`src/rtl/conv3x3_scheduler.sv`:
```
// rtl/conv3x3_scheduler.sv - sequencer for a full valid-mode 3x3 convolution over an IFM image
module conv3x3_scheduler #(
  parameter int IMG_W = 8,
  parameter int IMG_H = 8,
  parameter int AW    = 12
) (
  input  logic          clk,
  input  logic          rst,
  input  logic          start,
  output logic          busy,
  output logic          done,
  output logic          ifm_rd_en,
  output logic [AW-1:0] ifm_addr,
  input  logic [7:0]    ifm_rdata,
  output logic          w_rd_en,
  output logic [3:0]    w_addr,
  input  logic [7:0]    w_rdata,
  output logic          weight_valid,
  output logic [71:0]   weight_data,
  output logic          in_valid,
  output logic [71:0]   win_data,
  input  logic          conv_out_valid,
  input  logic [20:0]   conv_out,
  output logic          ofm_we,
  output logic [AW-1:0] ofm_addr,
  output logic [20:0]   ofm_wdata
);

  typedef enum logic [2:0] {
    S_IDLE,
    S_LD_W,
    S_SEND_W,
    S_FETCH,
    S_ISSUE,
    S_DRAIN,
    S_FIN
  } state_t;

  localparam logic [AW-1:0] LP_W      = AW'(IMG_W);
  localparam logic [AW-1:0] LP_LAST_C = AW'(IMG_W - 3);
  localparam logic [AW-1:0] LP_LAST_R = AW'(IMG_H - 3);
  localparam logic [AW-1:0] LP_TOTAL  = AW'((IMG_W - 2) * (IMG_H - 2));

  state_t        r_state;
  state_t        w_next;
  // r_k counts 0..8 issuing reads, then one extra step (9) to capture the last byte
  logic [3:0]    r_k;
  logic [AW-1:0] r_row;
  logic [AW-1:0] r_col;
  logic [AW-1:0] r_ofm_cnt;
  logic [71:0]   r_weight_data;
  logic [71:0]   r_win_data;
  logic          r_ofm_we;
  logic [AW-1:0] r_ofm_addr;
  logic [20:0]   r_ofm_wdata;

  logic          w_seq_done;
  logic          w_last_win;
  logic [1:0]    w_roff;
  logic [3:0]    w_coff;
  logic [AW-1:0] w_pix_addr;

  assign w_seq_done = (r_k == 4'd9);
  assign w_last_win = (r_row == LP_LAST_R) && (r_col == LP_LAST_C);

  // Split the in-window index k into row/column offsets (row-major window walk)
  always_comb begin
    w_roff = 2'd0;
    if (r_k >= 4'd6)      w_roff = 2'd2;
    else if (r_k >= 4'd3) w_roff = 2'd1;
    w_coff     = r_k - ({2'b00, w_roff} + {1'b0, w_roff, 1'b0});
    w_pix_addr = (r_row + AW'(w_roff)) * LP_W + r_col + AW'(w_coff);
  end

  // State register
  always_ff @(posedge clk) begin
    if (rst) r_state <= S_IDLE;
    else     r_state <= w_next;
  end

  // Next-state and strobe decode
  always_comb begin
    w_next       = r_state;
    busy         = 1'b0;
    done         = 1'b0;
    w_rd_en      = 1'b0;
    ifm_rd_en    = 1'b0;
    weight_valid = 1'b0;
    in_valid     = 1'b0;
    case (r_state)
      S_IDLE: begin
        if (start) w_next = S_LD_W;
      end
      S_LD_W: begin
        busy    = 1'b1;
        w_rd_en = (r_k < 4'd9);
        if (w_seq_done) w_next = S_SEND_W;
      end
      S_SEND_W: begin
        busy         = 1'b1;
        weight_valid = 1'b1;
        w_next       = S_FETCH;
      end
      S_FETCH: begin
        busy      = 1'b1;
        ifm_rd_en = (r_k < 4'd9);
        if (w_seq_done) w_next = S_ISSUE;
      end
      S_ISSUE: begin
        busy     = 1'b1;
        in_valid = 1'b1;
        w_next   = w_last_win ? S_DRAIN : S_FETCH;
      end
      S_DRAIN: begin
        busy = 1'b1;
        if (r_ofm_cnt == LP_TOTAL) w_next = S_FIN;
      end
      S_FIN: begin
        done   = 1'b1;
        w_next = S_IDLE;
      end
      default: w_next = S_IDLE;
    endcase
  end

  // Addresses are driven only while the matching read strobe is high
  assign w_addr      = w_rd_en ? r_k : 4'd0;
  assign ifm_addr    = ifm_rd_en ? w_pix_addr : '0;
  assign weight_data = r_weight_data;
  assign win_data    = r_win_data;
  assign ofm_we      = r_ofm_we;
  assign ofm_addr    = r_ofm_addr;
  assign ofm_wdata   = r_ofm_wdata;

  // Read sequencing, byte capture and window position
  always_ff @(posedge clk) begin
    if (rst) begin
      r_k           <= 4'd0;
      r_row         <= '0;
      r_col         <= '0;
      r_weight_data <= '0;
      r_win_data    <= '0;
    end else begin
      if (r_state == S_LD_W || r_state == S_FETCH) r_k <= w_seq_done ? 4'd0 : r_k + 4'd1;
      else                                         r_k <= 4'd0;
      // Byte k returns one cycle after its read, i.e. while r_k == k+1
      for (int i = 0; i < 9; i++) begin
        if (r_state == S_LD_W && r_k == 4'(i + 1))  r_weight_data[8*i +: 8] <= w_rdata;
        if (r_state == S_FETCH && r_k == 4'(i + 1)) r_win_data[8*i +: 8]    <= ifm_rdata;
      end
      if (r_state == S_IDLE && start) begin
        r_row <= '0;
        r_col <= '0;
      end else if (r_state == S_ISSUE) begin
        if (r_col == LP_LAST_C) begin
          r_col <= '0;
          r_row <= r_row + 1'b1;
        end else begin
          r_col <= r_col + 1'b1;
        end
      end
    end
  end

  // Result path: register each datapath result into an OFM write at the running address
  always_ff @(posedge clk) begin
    if (rst) begin
      r_ofm_we    <= 1'b0;
      r_ofm_addr  <= '0;
      r_ofm_wdata <= '0;
      r_ofm_cnt   <= '0;
    end else begin
      r_ofm_we <= 1'b0;
      if (r_state == S_IDLE) begin
        if (start) r_ofm_cnt <= '0;
      end else if (conv_out_valid) begin
        r_ofm_we    <= 1'b1;
        r_ofm_wdata <= conv_out;
        r_ofm_addr  <= r_ofm_cnt;
        r_ofm_cnt   <= r_ofm_cnt + 1'b1;
      end
    end
  end

endmodule

```
`config.mk`:
```
export PLATFORM = asap7
export DESIGN_NAME = conv3x3_scheduler
export DESIGN_NICKNAME = d
export VERILOG_FILES = /design/src/rtl/conv3x3_scheduler.sv
export SDC_FILE = /design/constraint.sdc
export NUM_CORES = 1
export LEC_CHECK = 0
export BUFFER_PORTS_ARGS = -buffer_cell BUFx2_ASAP7_75t_R
export CAP_MARGIN = 5
export CORE_MARGIN = 1.5
export CORE_UTILIZATION = 58
export CORNER = WC
export CTS_CLUSTER_DIAMETER = 20
export DETAILED_ROUTE_END_ITERATION = 8
export PLACE_DENSITY_LB_ADDON = 0.25
export SLEW_MARGIN = 5
export SYNTH_ARGS = -nofsm -noshare
export SYNTH_HDL_FRONTEND = slang
export SYNTH_SLANG_ARGS = --single-unit
```
`constraint.sdc`:
```
# times in ps, capacitances in fF
create_clock -name clk -period 1930 [get_ports clk]
set_input_delay 193 -clock clk [delete_from_list [all_inputs] [get_ports clk]]
set_output_delay 193 -clock clk [all_outputs]
set_load 10 [all_outputs]
```
==> impl_results.md <==
* Int Pwr at 161.3 µW
* First-pass GRT wire length at 5.234 mm
* Slew @ Worst Pin at 248.2 ps
* Die area at 397.0 µm²
* Synth Area per Inst at 0.1185 µm²
* Crit-path max FO at 19
* Hold crit path type: in -> reg
* Pre-CTS WS at 810.6 ps
* Lkg Pwr at 2604 nW
* CP startpoint kind: flop
* Multi-input logic area at 72.32 µm²
* Setup TNS at 0 ps
* Final Max Tran Viols at 0
* Outcome: finished, final reports clean
* RSZ-0062 raised after global routing: false
* Gr ovfl total at 0
* Reg power frac at 51.2%
* CP Class: reg -> out
* Die W at 19.92 µm
* Final instance area at 174.0 µm²
* Area post-placement at 168.1 µm²
* CTS tree: built
* GPL Wtd Cong at 0.5609
* Clock sink total at 221
* Top_reg_cell synth: DFFHQNx1
* Vias in the first global route at 10190
* Htree depth at 1
* Flops & latches, synth at 221
* Mapped Cells at 1402
* Core box area at 282.9 µm²
* Initial core utilization at 58.72%
* Switching share of power at 25.20%
* Share of the clock period used by the worst path at 65.94%
* Yosys cell types at 38
* FMAX at 0.7858 GHz
* Routed WL per cell at 2.178 µm
* Yosys top cell area share at 38.79%
* Tmin final at 1273 ps
* GR peak layer: M2
* Post-synth ARST share at 0%
* Yosys warnings at 1
* Rows at 62
* Drt total wl at 3.376 mm
* Clock Path Buffers at 3
* Synth-to-Final Area Change at 4.739%
* Combinational share of power at 12.7%
* Register area share after synthesis at 38.79%
* Tot GR Track Use at 10.06%
* Antenna Cells at 0
* Final setup viols at 0
* FF+latch area at 64.44 µm²
* Top Ports at 241
* Worst path required time at 1737 ps
* Antenna viol nets, final at 0
* Clk slew on worst S/H paths at 23 ps
* Final non-filler cell total at 1550
* First-pass iteration count of the detailed router at 4
* Worst hold slack at 85.36 ps
* GR Layer Usage M4 at 2.460%
* Crit path DAT at 1080 ps
* Post-CTS setup buffer count at 0
* DRC violations left at 0
* Synth area leader: DFFHQNx1
* Largest net degree at the start of global routing at 97
* Post-DP HPWL at 2.427 mm
* # resized after CTS at 0
* Chip height at 19.92 µm
* Vias after detailed routing at 11180
* M2 Use GR at 23.09%
* Relative slew slack at 22.43%
* Syn Nets at 1449
* IR drop worst, VDD at 431.6 µV
* Vias/cell at 7.214
* Skew-Pair Late Insertion Delay at 148 ps
* Synth top cells by count: BUFx2, INVx1, DFFHQNx1
* Design Power at 219.2 µW
* Filler cells at 1552
* Final core occ at 61.50%
* Root buffer cell: BUFx4
* Switch Pwr at 55.22 µW
* DRT iter0 DRCs at 366
* Final net count at 1457
* Port Buffers at 240
* Fin. Hold Viols at 0
* Crit path capture type: primary output
* # Max-Cap Violations at 0
* Most frequent cell after synthesis: BUFx2
* Dpl cells at 1505
* Mapped cell area at 166.1 µm²
* Clock skew at 16.16 ps
* Clock buffer count from CTS at 27
* Share of post-route cells with drive strength above 1 at 42.78%
* Clk network pwr share at 36.1%
* R2R Setup Slk at 1278 ps
* PD cells at 1259 mW/mm²
* Top cells by area, synth: DFFHQNx1, OA211x2, BUFx2
* Global-route track usage on M3 at 20.52%
* Final setup margin at 657.4 ps
* Hold_buf cts at 0
## state kept, by name (all words and copies together) (netlist names)
| signal | cells |
|---|---|
| ofm_wdata | 21 |
| weight_data | 72 |
| r_state | 3 |
| ofm_addr | 12 |
| ofm_we | 1 |
| r_ofm_cnt | 12 |
| r_k | 4 |
| win_data | 72 |
| r_col | 12 |
| r_row | 12 |
## worst max-delay path: stages (launching register included)
cell and delay (ps):
DFFHQNx1 176, INVx1 83, NAND2x1 67, OA22x2 52, XNOR2x2 58, OR3x1 55
FAx1 61, FAx1 57, INVx1 31, AND2x2 35, MAJx2 33, OR2x2 28
AND4x1 43, AO21x1 31, OR3x1 27, AND3x1 35, BUFx2 59
## metal layers
metal / wire [µm] / share of wire (%)
M2: 1256 / 37
M3: 1622 / 48
M4: 336 / 10
M5: 161 / 4.8
M6: 0 / 0
M7: 0 / 0
## cells in the final DEF (no fill, tap or decap), types with 2 or more instances in the layout
cell        n
AND2x2     29
AND3x1     35
AND3x2      3
AND4x1     14
AND5x1      3
AO21x1     43
AO22x1      2
AO31x2      2
AO32x1      4
AOI21x1    10
AOI22x1     3
BUFx2     257
BUFx4       3
BUFx4f      2
BUFx8      24
DFFHQNx1  221
FAx1        6
INVx1     223
INVx2       2
MAJx2       4
NAND2x1   160
NOR2x1     11
NOR3x1      3
OA211x2   182
OA21x2     25
OA31x2      4
OAI21x1    15
OR2x2      36
OR3x1      49
OR4x1       9
OR5x1       2
XNOR2x2    18
XOR2x2     13
## power by group through the flow
stage	clock (mW)	sequential (mW)	combinational, mW
after CTS	0.0799	0.112	0.0280
after global routing	0.0836	0.112	0.0289
final	0.0791	0.112	0.0278
after floorplan	0	0.115	0.0252
after detailed placement	0	0.116	0.0279
after global placement	0	0.116	0.0279
## path summary, 6_finish.rpt
kind | start | end | depth (start not counted)
worst max-delay path | r_k[1] | ifm_addr[10] | 16
worst min-delay path | rst | r_ofm_cnt[1] | 2
worst max register to register | r_state[2] | r_ofm_cnt[11] | 8
worst min register to register | r_ofm_cnt[11] | r_ofm_cnt[11] | 1
## final cells by class
cell class | instances | area share, %
well taps | 124 | 2.078
repair buffers | 243 | 10.19
clock buffers | 44 | 3.351
inverters | 226 | 5.723
multi-input cells | 691 | 41.56
clock inverters | 1 | 0.06703
flip-flops and latches | 221 | 37.03
## kinds of logic after synthesis
group,count (synthesis),share of synthesized area [%]
xor+xnor,32,3.098
buf+inv,490,17.68
compound gates,293,20.11
fa+ha+maj,10,1.053
flops,221,38.79
simple gates,356,19.27
(Power assumes the default switching activity.)
